$ cat config.mk
export PLATFORM = asap7
export DESIGN_NAME = branch_predictor
export DESIGN_NICKNAME = d
export VERILOG_FILES = /design/src/rtl/branch_predictor.sv
export SDC_FILE = /design/constraint.sdc
export NUM_CORES = 1
export LEC_CHECK = 0
export BUFFER_PORTS_ARGS = -buffer_cell BUFx4_ASAP7_75t_R
export CORE_AREA = 1.5 1.5 27.3 27.5
export CORNER = WC
export DETAILED_ROUTE_END_ITERATION = 8
export DIE_AREA = 0 0 28.8 29
export GPL_TIMING_DRIVEN = 1
export PLACE_DENSITY = 0.92
export SLEW_MARGIN = 5
export SYNTH_ARGS = -nofsm -noshare
export SYNTH_HDL_FRONTEND = slang
export SYNTH_SLANG_ARGS = --single-unit
$ cat constraint.sdc
# times in ps, capacitances in fF
create_clock -name Clk -period 1500 [get_ports Clk]
set_clock_uncertainty 15 [all_clocks]
set_input_delay 375 -clock Clk [delete_from_list [all_inputs] [get_ports Clk]]
set_output_delay 375 -clock Clk [all_outputs]
set_load 1 [all_outputs]
$ cat src/rtl/branch_predictor.sv
// branch_predictor: direct-mapped tagged BTB of saturating counters with an
// optional gshare global history. Prediction is combinational from IF_PC;
// resolved branches from EX update the table, history and statistics.
module branch_predictor #(
   parameter int WORD_SIZE  = 16,
   parameter int INDEX_BITS = 4,
   parameter int CTR_BITS   = 2,
   parameter int HIST_BITS  = 0
) (
   input  logic                  Clk,
   input  logic                  Reset_N,
   input  logic                  Stall,
   input  logic [WORD_SIZE-1:0]  IF_PC,
   output logic                  pred_taken,
   output logic [WORD_SIZE-1:0]  pred_next,
   output logic [INDEX_BITS-1:0] pred_index,
   input  logic                  upd_valid,
   input  logic                  upd_is_cond,
   input  logic [WORD_SIZE-1:0]  upd_pc,
   input  logic [INDEX_BITS-1:0] upd_index,
   input  logic                  upd_taken,
   input  logic [WORD_SIZE-1:0]  upd_target,
   input  logic                  upd_mispredict,
   output logic [WORD_SIZE-1:0]  num_branch,
   output logic [WORD_SIZE-1:0]  num_mispredict
);

   localparam int ENTRIES  = 1 << INDEX_BITS;
   localparam int TAG_BITS = WORD_SIZE - INDEX_BITS;

   localparam logic [CTR_BITS-1:0] CTR_MAX  = '1;
   localparam logic [CTR_BITS-1:0] CTR_WT   = CTR_BITS'(1) << (CTR_BITS - 1);
   localparam logic [CTR_BITS-1:0] CTR_WNT  = CTR_WT - CTR_BITS'(1);
   localparam logic [WORD_SIZE-1:0] SAT_MAX = '1;

   logic                 valid_q  [ENTRIES];
   logic [TAG_BITS-1:0]  tag_q    [ENTRIES];
   logic [WORD_SIZE-1:0] target_q [ENTRIES];
   logic [CTR_BITS-1:0]  ctr_q    [ENTRIES];

   logic [INDEX_BITS-1:0] hist_ext;
   logic                  fetch_hit;
   logic                  upd_en;
   logic                  upd_hit;
   logic                  upd_write;
   logic                  upd_alloc;
   logic [CTR_BITS-1:0]   ctr_new;

   // Low PC bits select the entry on the update side; only the tag half is compared.
   logic unused_upd_pc_bits;
   assign unused_upd_pc_bits = ^upd_pc[INDEX_BITS-1:0];

   assign upd_en = upd_valid && !Stall;

   // Global history exists only in gshare mode; bimodal indexes with plain PC bits.
   generate
      if (HIST_BITS > 0) begin : g_ghr
         logic [HIST_BITS-1:0] ghr_q;

         // Non-speculative history: shift in resolved outcome of conditional branches.
         always_ff @(posedge Clk) begin
            if (!Reset_N)
               ghr_q <= '0;
            else if (upd_en && upd_is_cond)
               ghr_q <= HIST_BITS'({ghr_q, upd_taken});
         end

         assign hist_ext = INDEX_BITS'(ghr_q);
      end else begin : g_no_ghr
         assign hist_ext = '0;
      end
   endgenerate

   // Fetch-side lookup: reads pre-update contents, no bypass from the update port.
   always_comb begin
      pred_index = IF_PC[INDEX_BITS-1:0] ^ hist_ext;
      fetch_hit  = valid_q[pred_index] &&
                   (tag_q[pred_index] == IF_PC[WORD_SIZE-1:INDEX_BITS]);
      pred_taken = fetch_hit && ctr_q[pred_index][CTR_BITS-1];
      pred_next  = pred_taken ? target_q[pred_index] : IF_PC + WORD_SIZE'(1);
   end

   // Update decision: counter training on hit, allocation on a taken miss.
   always_comb begin
      upd_hit   = valid_q[upd_index] &&
                  (tag_q[upd_index] == upd_pc[WORD_SIZE-1:INDEX_BITS]);
      upd_write = 1'b0;
      upd_alloc = 1'b0;
      ctr_new   = ctr_q[upd_index];
      if (upd_hit) begin
         upd_write = 1'b1;
         if (!upd_is_cond)
            ctr_new = CTR_MAX;
         else if (upd_taken && ctr_q[upd_index] != CTR_MAX)
            ctr_new = ctr_q[upd_index] + CTR_BITS'(1);
         else if (!upd_taken && ctr_q[upd_index] != '0)
            ctr_new = ctr_q[upd_index] - CTR_BITS'(1);
      end else if (upd_taken) begin
         upd_write = 1'b1;
         upd_alloc = 1'b1;
         ctr_new   = upd_is_cond ? CTR_WT : CTR_MAX;
      end
   end

   // Valid bits and counters: reset to invalid / weakly not-taken.
   always_ff @(posedge Clk) begin
      if (!Reset_N) begin
         for (int unsigned i = 0; i < ENTRIES; i++) begin
            valid_q[i] <= 1'b0;
            ctr_q[i]   <= CTR_WNT;
         end
      end else if (upd_en && upd_write) begin
         valid_q[upd_index] <= 1'b1;
         ctr_q[upd_index]   <= ctr_new;
      end
   end

   // Tag and target payload carry no reset; guarded by the valid bit.
   always_ff @(posedge Clk) begin
      if (Reset_N && upd_en) begin
         if (upd_taken)
            target_q[upd_index] <= upd_target;
         if (upd_alloc)
            tag_q[upd_index] <= upd_pc[WORD_SIZE-1:INDEX_BITS];
      end
   end

   // Saturating statistics counters.
   always_ff @(posedge Clk) begin
      if (!Reset_N) begin
         num_branch     <= '0;
         num_mispredict <= '0;
      end else if (upd_en) begin
         if (upd_is_cond && num_branch != SAT_MAX)
            num_branch <= num_branch + WORD_SIZE'(1);
         if (upd_mispredict && num_mispredict != SAT_MAX)
            num_mispredict <= num_mispredict + WORD_SIZE'(1);
      end
   end

endmodule

==> metrics, run 1 <==
Reg power frac 49.1%; Crit Reg-Reg Endpoint tag_q[12][3]$_DFFE_PP_; Filler Cell Count 3174; Data arrival, critical path 1092 ps; clock buffer count from CTS 29; final core occ 65.4%; #FFs+latches synth 528; FP Rows 95; clock network power share 30.3%; Synth Warn # 1; switching share of power around a quarter; relative slew slack 7.22%; Post-CTS Hold Buffers 0; CTS tree done; pin count of the biggest net entering global routing just under 100; Final Cell Area between 400 and 500 sq um; Mapped Area 416 sq um; Critical Path Max Stage Delay 79 ps; die area 835 sq um; Pint 0.631 mW; Total Neg Setup Slack 0 ps; boundary pin count 112; number of remaining DRC errors 0; # resized after CTS 0; slowest library cell on the worst path OR4x1; Worst R2R Start tag_q[7][5]$_DFFE_PP_; vias in the first global route about 27000; die height 29 microns; WHS 70.0 ps; P_leak 5180 nW; port bufs 107; r2r setup slk ~630 ps; register area share after synthesis 37.0%; Initial Utilization a little over three fifths; Post-CTS Repair Setup Buffers 0; Netlist cell types 39; async set-reset flop share out of synthesis 0%; Clk Latency, worst-skew pair 155 ps; final setup vio count 0; initial drt markers 970; Worst Path Required 1110 ps; placement-stage cell area about 420 sq um; Worst Path Buf+Inv 6; top cell type's share of synthesized area 37.0%; WHS Endpoint valid_q[10]$_DFF_P_; pwr/cell area around 2000 nW/um^2; Final GP Congestion 0.604; commonest register cell after synthesis DFFHQNx1; vias per cell 8.49; gr ovfl total 0; CP most frequent cell OR4x1; Total GRT Usage 13.3%; Peak Freq 675 MHz; hold crit path type register to register; Slew @ Worst Pin just under 300 ps; CP top delay family buffers and inverters; Avg Cell Area, Syn 0.121 sq um; routed len/inst between 2 and 3 microns; nets@finish 3412; combinational share of power 20.6%; P&R area growth vs syn 3.88%; first-pass GRT wire length 14.4 mm; Psw approximately 0.22 mW; Max VDD drop around 1000 uV; first drt pass iteration count 4; DP Worst Slack around 31 ps; Setup crit start kind input port; cells on worst reg2reg path 10; Clock transition at path regs 26 ps; Max-cap violations 0; Post-Syn Nets 3503; Worst Setup Slack, final 18.0 ps; crit-path cells BUFx8, BUFx6f, BUFx2, NAND2x1, OA211x2, OR3x1, AND3x1, NOR2x1, XNOR2x2, OR4x1, OR4x1, INVx1, BUFx3, OA21x2, BUFx4; H-tree levels 1; WL final 9.57 mm; final hold violations 0; total power around 0.86 mW; Final Slew Violations 0; DRT antenna net count 0; root buf cell BUFx8; Max clock buf depth 3; Synth area leaders DFFHQNx1, AO21x1, NOR2x1; top post-synthesis cells by count AO21x1, DFFHQNx1, NOR2x1; post-layout min period 1482 ps; critical path type input port to output pin; post-synthesis cell count about 3400; outcome finished clean; width of the die around 29 microns; post-DP HPWL 6.09 mm; dpl cells around 3600; routed vias 30683; post-synth top area cell DFFHQNx1; Finished Layout Cells 3614; antenna cells 0; Clock Sinks ~530; critical path peak fanout 24; fin crit share 98.8%; count leader, synth AO21x1; core area ~660 sq um; worst hold start valid_q[10]$_DFF_P_; crit end category output pin; fraction of layout cells with a size suffix above 1 27.4%; RSZ-0062 raised after global routing false; Hold Path Depth 1
-- layout make-up --
| type | count | area, sq um | share of cell area [%] |
|---|---|---|---|
| clock buffers | 42 | 12.3 | 2.84 |
| repair buffers | 179 | 18.0 | 4.17 |
| inverters | 247 | 11.0 | 2.54 |
| multi-input cells | 2368 | 228 | 52.8 |
| clock inverters | 12 | 1.79 | 0.415 |
| flip-flops and latches | 528 | 154 | 35.6 |
| well taps | 238 | 6.94 | 1.61 |
-- registers in the layout, summed over array words and instances, names as in the netlist --
| name | flops |
|---|---|
| valid_q | 16 |
| num_branch | 16 |
| ctr_q | 32 |
| target_q | 256 |
| tag_q | 192 |
| num_mispredict | 16 |
-- cell families (layout without fill, tap and decap cells) --
group	Yosys count	after routing	synth area share (%)
compound gates	1166	1166	28.4
buf+inv	548	480	8.15
simple gates	1170	1170	25.2
flops	528	528	37.0
xor+xnor	32	32	1.23
-- how the worst max path moves through the flow --
stage,slack (ps),endpoint,depth (start not counted),startpoint
4_1_cts,31,pred_next[15],15,IF_PC[1]
3_5_place_dp,31,pred_next[15],15,IF_PC[1]
6_report,18,pred_next[14],15,IF_PC[1]
3_3_place_gp,34,pred_next[15],15,IF_PC[1]
2_1_floorplan,109,pred_next[10],13,IF_PC[0]
5_1_grt,3,pred_next[15],15,IF_PC[1]
-- power by group through the flow --
stage	logic [mW]	registers [mW]	clock network, mW
5_1_grt	0.184	0.424	0.270
3_5_place_dp	0.174	0.433	0
4_1_cts	0.175	0.422	0.260
6_report	0.177	0.422	0.261
2_1_floorplan	0.156	0.430	0
3_3_place_gp	0.171	0.432	0
-- cells in the final DEF, fill, tap and decap left out, types with 4 or more instances in the layout --
cell / instances
AO21x1: 578
DFFHQNx1: 528
NOR2x1: 401
NAND2x1: 309
OA211x2: 280
INVx1: 241
OA21x2: 169
AND2x2: 152
OR3x1: 128
BUFx4: 104
OAI21x1: 92
AND3x1: 74
BUFx2: 40
OR2x2: 29
BUFx16f: 26
XNOR2x2: 25
OR4x1: 23
AND4x1: 23
BUFx6f: 15
BUFx3: 11
OR5x1: 10
AOI211x1: 9
INVx3: 8
NOR3x1: 8
AND2x4: 8
XOR2x2: 7
OA33x2: 7
BUFx5: 7
AOI21x1: 6
AO32x1: 6
OAI22x1: 5
BUFx24: 5
BUFx10: 5
AO221x1: 4
AO22x1: 4
BUFx8: 4
-- per-layer routing --
metal	global-route usage, %	wire (microns)	vias to the layer above
M1	-	-	11467
M2	30.4	2970	16312
M3	28.4	4780	2613
M4	2.50	1460	283
M5	2.87	352	6
M6	0	0	2
M7	0	1	-
Note: power is estimated with default switching activity, not from simulation.
==> inputs of run 2 (changes only) <==
- CORE_AREA: 1.5 1.5 27.3 27.5 -> 1.5 1.5 28 28.2
- DIE_AREA: 0 0 28.8 29 -> 0 0 29.5 29.7
- PLACE_DENSITY: 0.92 -> 0.88
==> metrics, run 2 (synthesized netlist as in run 1, its figures left out) <==
width of the die 29.5 microns (+2.4%); relative slew slack 15.5% (+8.3 points); routed wl M4 1.54 mm (+5.8%); fin crit share 99.6% (+0.81 points); FP Rows 98 (+3.2%); gr ovfl total 0 (unchanged); switching share of power 26.3% (+0.24 points); post-layout min period 1494 ps (+12.1 ps); die area 876 sq um (+4.9%); fraction of layout cells with a size suffix above 1 27.5% (+0.086 points); CP top delay family simple AND/OR/NAND/NOR gates; pwr/cell area 1970 nW/um^2 (-1.3%); number of remaining DRC errors 0 (unchanged); Peak Freq 669 MHz (-0.81%); first-pass GRT wire length 14.3 mm (-0.43%); Clock Sinks 528 (unchanged); Max-cap violations 0 (unchanged); Clk Latency, worst-skew pair 154 ps (about the same); slowest library cell on the worst path OA211x2; Filler Cell Count 3435 (+8.2%); DRT antenna net count 0 (unchanged); vias in the first global route 26290 (-2.7%); pin count of the biggest net entering global routing 89 (-8.2%); Worst R2R Start tag_q[15][9]$_DFFE_PP_; Initial Utilization 59.4% (-3.5 points); P&R area growth vs syn 3.74%; Clock transition at path regs 25 ps (about the same); outcome finished clean; Post-CTS Hold Buffers 0 (unchanged); Total Neg Setup Slack 0 ps (unchanged); vias per cell 8.46 (-0.36%); crit-path cells BUFx8, INVx4, OA211x2, OR3x1, AND3x1, OA21x2, OR4x1, OR5x1, OR5x1, BUFx3, OR3x1, OA21x2, BUFx4; final core occ 61.6% (-3.8 points); Worst Path Buf+Inv 4 (-2); post-DP HPWL 6.12 mm (+0.42%); Top Metal Used M6; r2r setup slk 654 ps (+28 ps); most frequent cells in the layout AO21x1, DFFHQNx1, NOR2x1; Setup crit start kind input port; Slew @ Worst Pin 270 ps (-26.6 ps); crit end category output pin; Max clock buf depth 3 (unchanged); core area 700 sq um (+6.0%); RSZ-0062 raised after global routing false; final setup vio count 0 (unchanged); Max VDD drop 1280 uV (+27%); hold crit path type register to register; WL final 9.64 mm (+0.83%); Largest register FFs 256 (unchanged); CTS tree done; critical path type input port to output pin; Hold Path Depth 1 (unchanged); Critical Path Max Stage Delay 81 ps (+2 ps); Routed M2 length 3.10 mm (+4.1%); boundary pin count 112 (unchanged); root buf cell BUFx8; nets@finish 3417 (+0.15%); routed len/inst 2.66 microns (+0.49%); Psw 0.223 mW (-0.48%); wire length on M3 4.68 mm (-2.1%); Final Slew Violations 0 (unchanged); Crit Reg-Reg Endpoint tag_q[10][6]$_DFFE_PP_; Reg power frac 49.8% (+0.7 points); Final GP Congestion 0.596 (-1.4%); Total GRT Usage 12.7% (-0.62 points); initial drt markers 799 (-18%); antenna cells 0 (unchanged); WHS Endpoint num_mispredict[14]$_SDFFE_PN0P_; Largest Register target_q; Data arrival, critical path 1104 ps (+12 ps); first drt pass iteration count 6 (+2); Worst Path Required 1110 ps (about the same); H-tree levels 1 (unchanged); port bufs 107 (unchanged); routed vias 30673 (-0.033%); Pint 0.620 mW (-1.7%); most common cell after layout, fill and taps aside AO21x1; P_leak 5170 nW (-0.22%); clock buffer count from CTS 30 (+3.4%); Largest regs target_q x256, tag_q x192, ctr_q x32; die height 29.7 microns (+2.4%); critical path peak fanout 32 (+33%); clock network power share 29.4% (-0.9 points); final hold violations 0 (unchanged); cells on worst reg2reg path 12 (+2); worst hold start num_mispredict[15]$_SDFFE_PN0P_; WHS 62.2 ps (-7.85 ps); combinational share of power 20.8% (+0.2 points)
## run 2: changes by cell type in the layout (fill, tap and decap cells not counted), moves of 2 or more
cell | previous run | this run
INVx3 | 8 | 5
BUFx4f | 3 | 6
BUFx24 | 5 | 2
BUFx6f | 15 | 12
BUFx3 | 11 | 22
BUFx2 | 40 | 42
BUFx5 | 7 | 4
## run 2: per-stage QoR
stage / setup WS, ps / instances / area (sq um) / total power, mW
detailed placement: 21.8 / 3572 / 418 / 0.606
global placement: 22.3 / 3572 / 418 / 0.604
CTS: 21.4 / 3626 / 431 / 0.846
finish: 5.88 / 3626 / 431 / 0.848
global route: 0.823 / 3626 / 431 / 0.866
floorplan: 109 / 3444 / 416 / 0.586
## run 2: area by class of cell
| class | instances | area [sq um] | area share, % |
|---|---|---|---|
| sequential | 528 | 154 | 35.7 |
| clock inverter | 9 | 1.52 | 0.351 |
| inverter | 247 | 11.0 | 2.54 |
| timing repair buffer | 183 | 18.1 | 4.20 |
| clock buffer | 45 | 11.7 | 2.70 |
| tap | 246 | 7.17 | 1.66 |
| multi-input combinational | 2368 | 228 | 52.9 |
## run 2: metal layers
layer / GRT usage (%) / vias up
M7: 0 / -
M6: 0 / 0
M5: 2.67 / 4
M4: 3.07 / 295
M3: 26.0 / 2531
M2: 29.9 / 16367
M1: - / 11476
## run 2: how the worst max path moves through the flow
stage / endpoint / slack [ps] / cells after the start / startpoint
detailed placement: pred_next[11] / 22 / 14 / IF_PC[1]
floorplan: pred_next[10] / 109 / 13 / IF_PC[0]
finish: pred_next[11] / 6 / 13 / IF_PC[1]
CTS: pred_next[11] / 21 / 14 / IF_PC[1]
global route: pred_next[11] / 0.8 / 13 / IF_PC[1]
global placement: pred_next[11] / 22 / 13 / IF_PC[1]
## run 2: power by group through the flow
stage / logic, mW / registers [mW] / clock network, mW
floorplan: 0.156 / 0.430 / 0
global placement: 0.172 / 0.432 / 0
detailed placement: 0.174 / 0.433 / 0
CTS: 0.175 / 0.422 / 0.249
global route: 0.183 / 0.424 / 0.258
finish: 0.176 / 0.422 / 0.250
## run 2: timing repair
action                                  4_1_cts  5_1_grt
endpoints found under the setup margin        0        4
setup buffers                                 0        0
resized for setup                             0        2
## run 2: worst reg2reg max path: cells and delay by family (launching register included)
family          cells  stage delay, ps
flops               1              98
simple gates        6             374
buf+inv             2             138
compound gates      4             190
==> inputs of run 3 (changes only) <==
- GPL_ROUTABILITY_DRIVEN: unset -> 0
- PLACE_DENSITY: 0.88 -> unset
- PLACE_DENSITY_LB_ADDON: unset -> 0.25
==> metrics, run 3 (synthesized netlist as in run 1, its figures left out) <==
outcome finished clean; port bufs 107 (unchanged); Total Neg Setup Slack 0 ps (unchanged); final setup vio count 0 (unchanged); crit-path cells BUFx8, BUFx3, NOR2x1, AO21x1, AO21x1, OA211x2, NOR2x1, XNOR2x2, OR5x1, OR5x1, BUFx5, OR3x1, OA21x2, BUFx4; Largest regs target_q x256, tag_q x192, ctr_q x32; post-DP HPWL 6.37 mm (+4.1%); vias per cell 8.51 (+0.62%); Psw 0.220 mW (-1.0%); Worst Path Required 1110 ps (about the same); core area 700 sq um (unchanged); Post-CTS Hold Buffers 0 (unchanged); P&R area growth vs syn 3.52%; root buf cell BUFx8; pin count of the biggest net entering global routing 96 (+7.9%); final core occ 61.5% (-0.13 points); H-tree levels 1 (unchanged); crit end category output pin; Clock transition at path regs 24 ps (about the same); Critical Path Max Stage Delay 77 ps (-4 ps); Largest Register target_q; CTS tree done; DP Worst Slack 32.2 ps (+10.4 ps); P_leak 5150 nW (-0.36%); routed vias 30752 (+0.26%); post-layout min period 1487 ps (-7.44 ps); Clock Sinks 528 (unchanged); Largest register FFs 256 (unchanged); critical path peak fanout 24 (-25%); RSZ-0062 raised after global routing false; DRT antenna net count 0 (unchanged); # resized after CTS 0 (unchanged); Finished Layout Cells 3613 (-0.36%); Total GRT Usage 13.1% (+0.49 points); final hold violations 0 (unchanged); pwr/cell area 1970 nW/um^2 (+0.44%); Initial Utilization 59.4% (unchanged); Slew @ Worst Pin 272 ps (+1.30 ps); critical path type input port to output pin; hold crit path type register to register; die height 29.7 microns (unchanged); Peak Freq 673 MHz (+0.50%); boundary pin count 112 (unchanged); nets@finish 3404 (-0.38%); Max clock buf depth 3 (unchanged); FP Rows 98 (unchanged); switching share of power 25.9% (-0.33 points); gr ovfl total 0 (unchanged); Post-CTS Repair Setup Buffers 0 (unchanged); slowest library cell on the worst path BUFx3; antenna cells 0 (unchanged); die area 876 sq um (unchanged); fin crit share 99.1% (-0.50 points); combinational share of power 20.8% (about the same); first-pass GRT wire length 14.9 mm (+3.9%); placement-stage cell area 417 sq um (-0.22%); Max VDD drop 1470 uV (+15%); routed len/inst 2.77 microns (+4.1%); width of the die 29.5 microns (unchanged); clock network power share 29.5% (about the same); dpl cells 3559 (-0.36%); first drt pass iteration count 5 (-1); Final Slew Violations 0 (unchanged); Worst Setup Slack, final 13.3 ps (+7.44 ps); Pint 0.625 mW (+0.69%); Setup crit start kind input port; initial drt markers 755 (-5.5%); fraction of layout cells with a size suffix above 1 27.2% (-0.28 points); relative slew slack 15.1% (-0.41 points); most common cell after layout, fill and taps aside AO21x1; most frequent cells in the layout AO21x1, DFFHQNx1, NOR2x1; clock buffer count from CTS 30 (unchanged); WL final 10.0 mm (+3.7%); Max-cap violations 0 (unchanged); vias in the first global route 27310 (+3.9%); Data arrival, critical path 1097 ps (-7 ps); Final Cell Area 431 sq um (-0.21%); Clk Latency, worst-skew pair 154 ps (about the same); number of remaining DRC errors 0 (unchanged); Reg power frac 49.6% (-0.2 points)
[run 3: layout make-up]
type,count,area [sq um]
Fill cell,3621,270
Clock buffer,49,12.2
Clock inverter,5,1.02
Timing Repair Buffer,170,17.2
Sequential cell,528,154
Inverter,247,11.0
Multi-Input combinational cell,2368,228
Tap cell,246,7.17
[run 3: worst paths after layout]
check,from,to,slack [ps],cells past startpoint
setup reg to reg,tag_q[7][5]$_DFFE_PP_,ctr_q[15][0]$_SDFFCE_PN1P_,617,11
setup / recovery,IF_PC[1],pred_next[11],13,14
hold reg to reg,valid_q[11]$_DFF_P_,valid_q[11]$_DFF_P_,72,1
hold / removal,valid_q[11]$_DFF_P_,valid_q[11]$_DFF_P_,72,1
[run 3: power groups by stage]
stage,registers (mW),clock network (mW),logic [mW]
CTS,0.422,0.252,0.175
finish,0.422,0.251,0.177
detailed placement,0.432,0,0.175
global placement,0.432,0,0.172
floorplan,0.430,0,0.156
global route,0.424,0.262,0.184
[run 3: metrics by stage]
stage / hold WS [ps] / total power [mW]
4_1_cts: 71.3 / 0.849
3_3_place_gp: 68.7 / 0.604
3_5_place_dp: 71.2 / 0.607
5_1_grt: 74.3 / 0.870
6_report: 71.8 / 0.850
2_1_floorplan: 65.6 / 0.586
[run 3: worst max-delay path, delay by kind of cell]
family / cells / cell delay (ps)
xor+xnor: 1 / 65
simple gates: 5 / 265
buf+inv: 4 / 213
compound gates: 4 / 155
[run 3: per-layer routing]
layer	GRT usage [%]	routed length, microns	vias to the layer above
M1	-	-	11450
M2	31.1	3470	16735
M3	27.7	4970	2305
M4	2.40	1240	260
M5	2.59	323	2
M6	0	0	0
M7	0	0	-
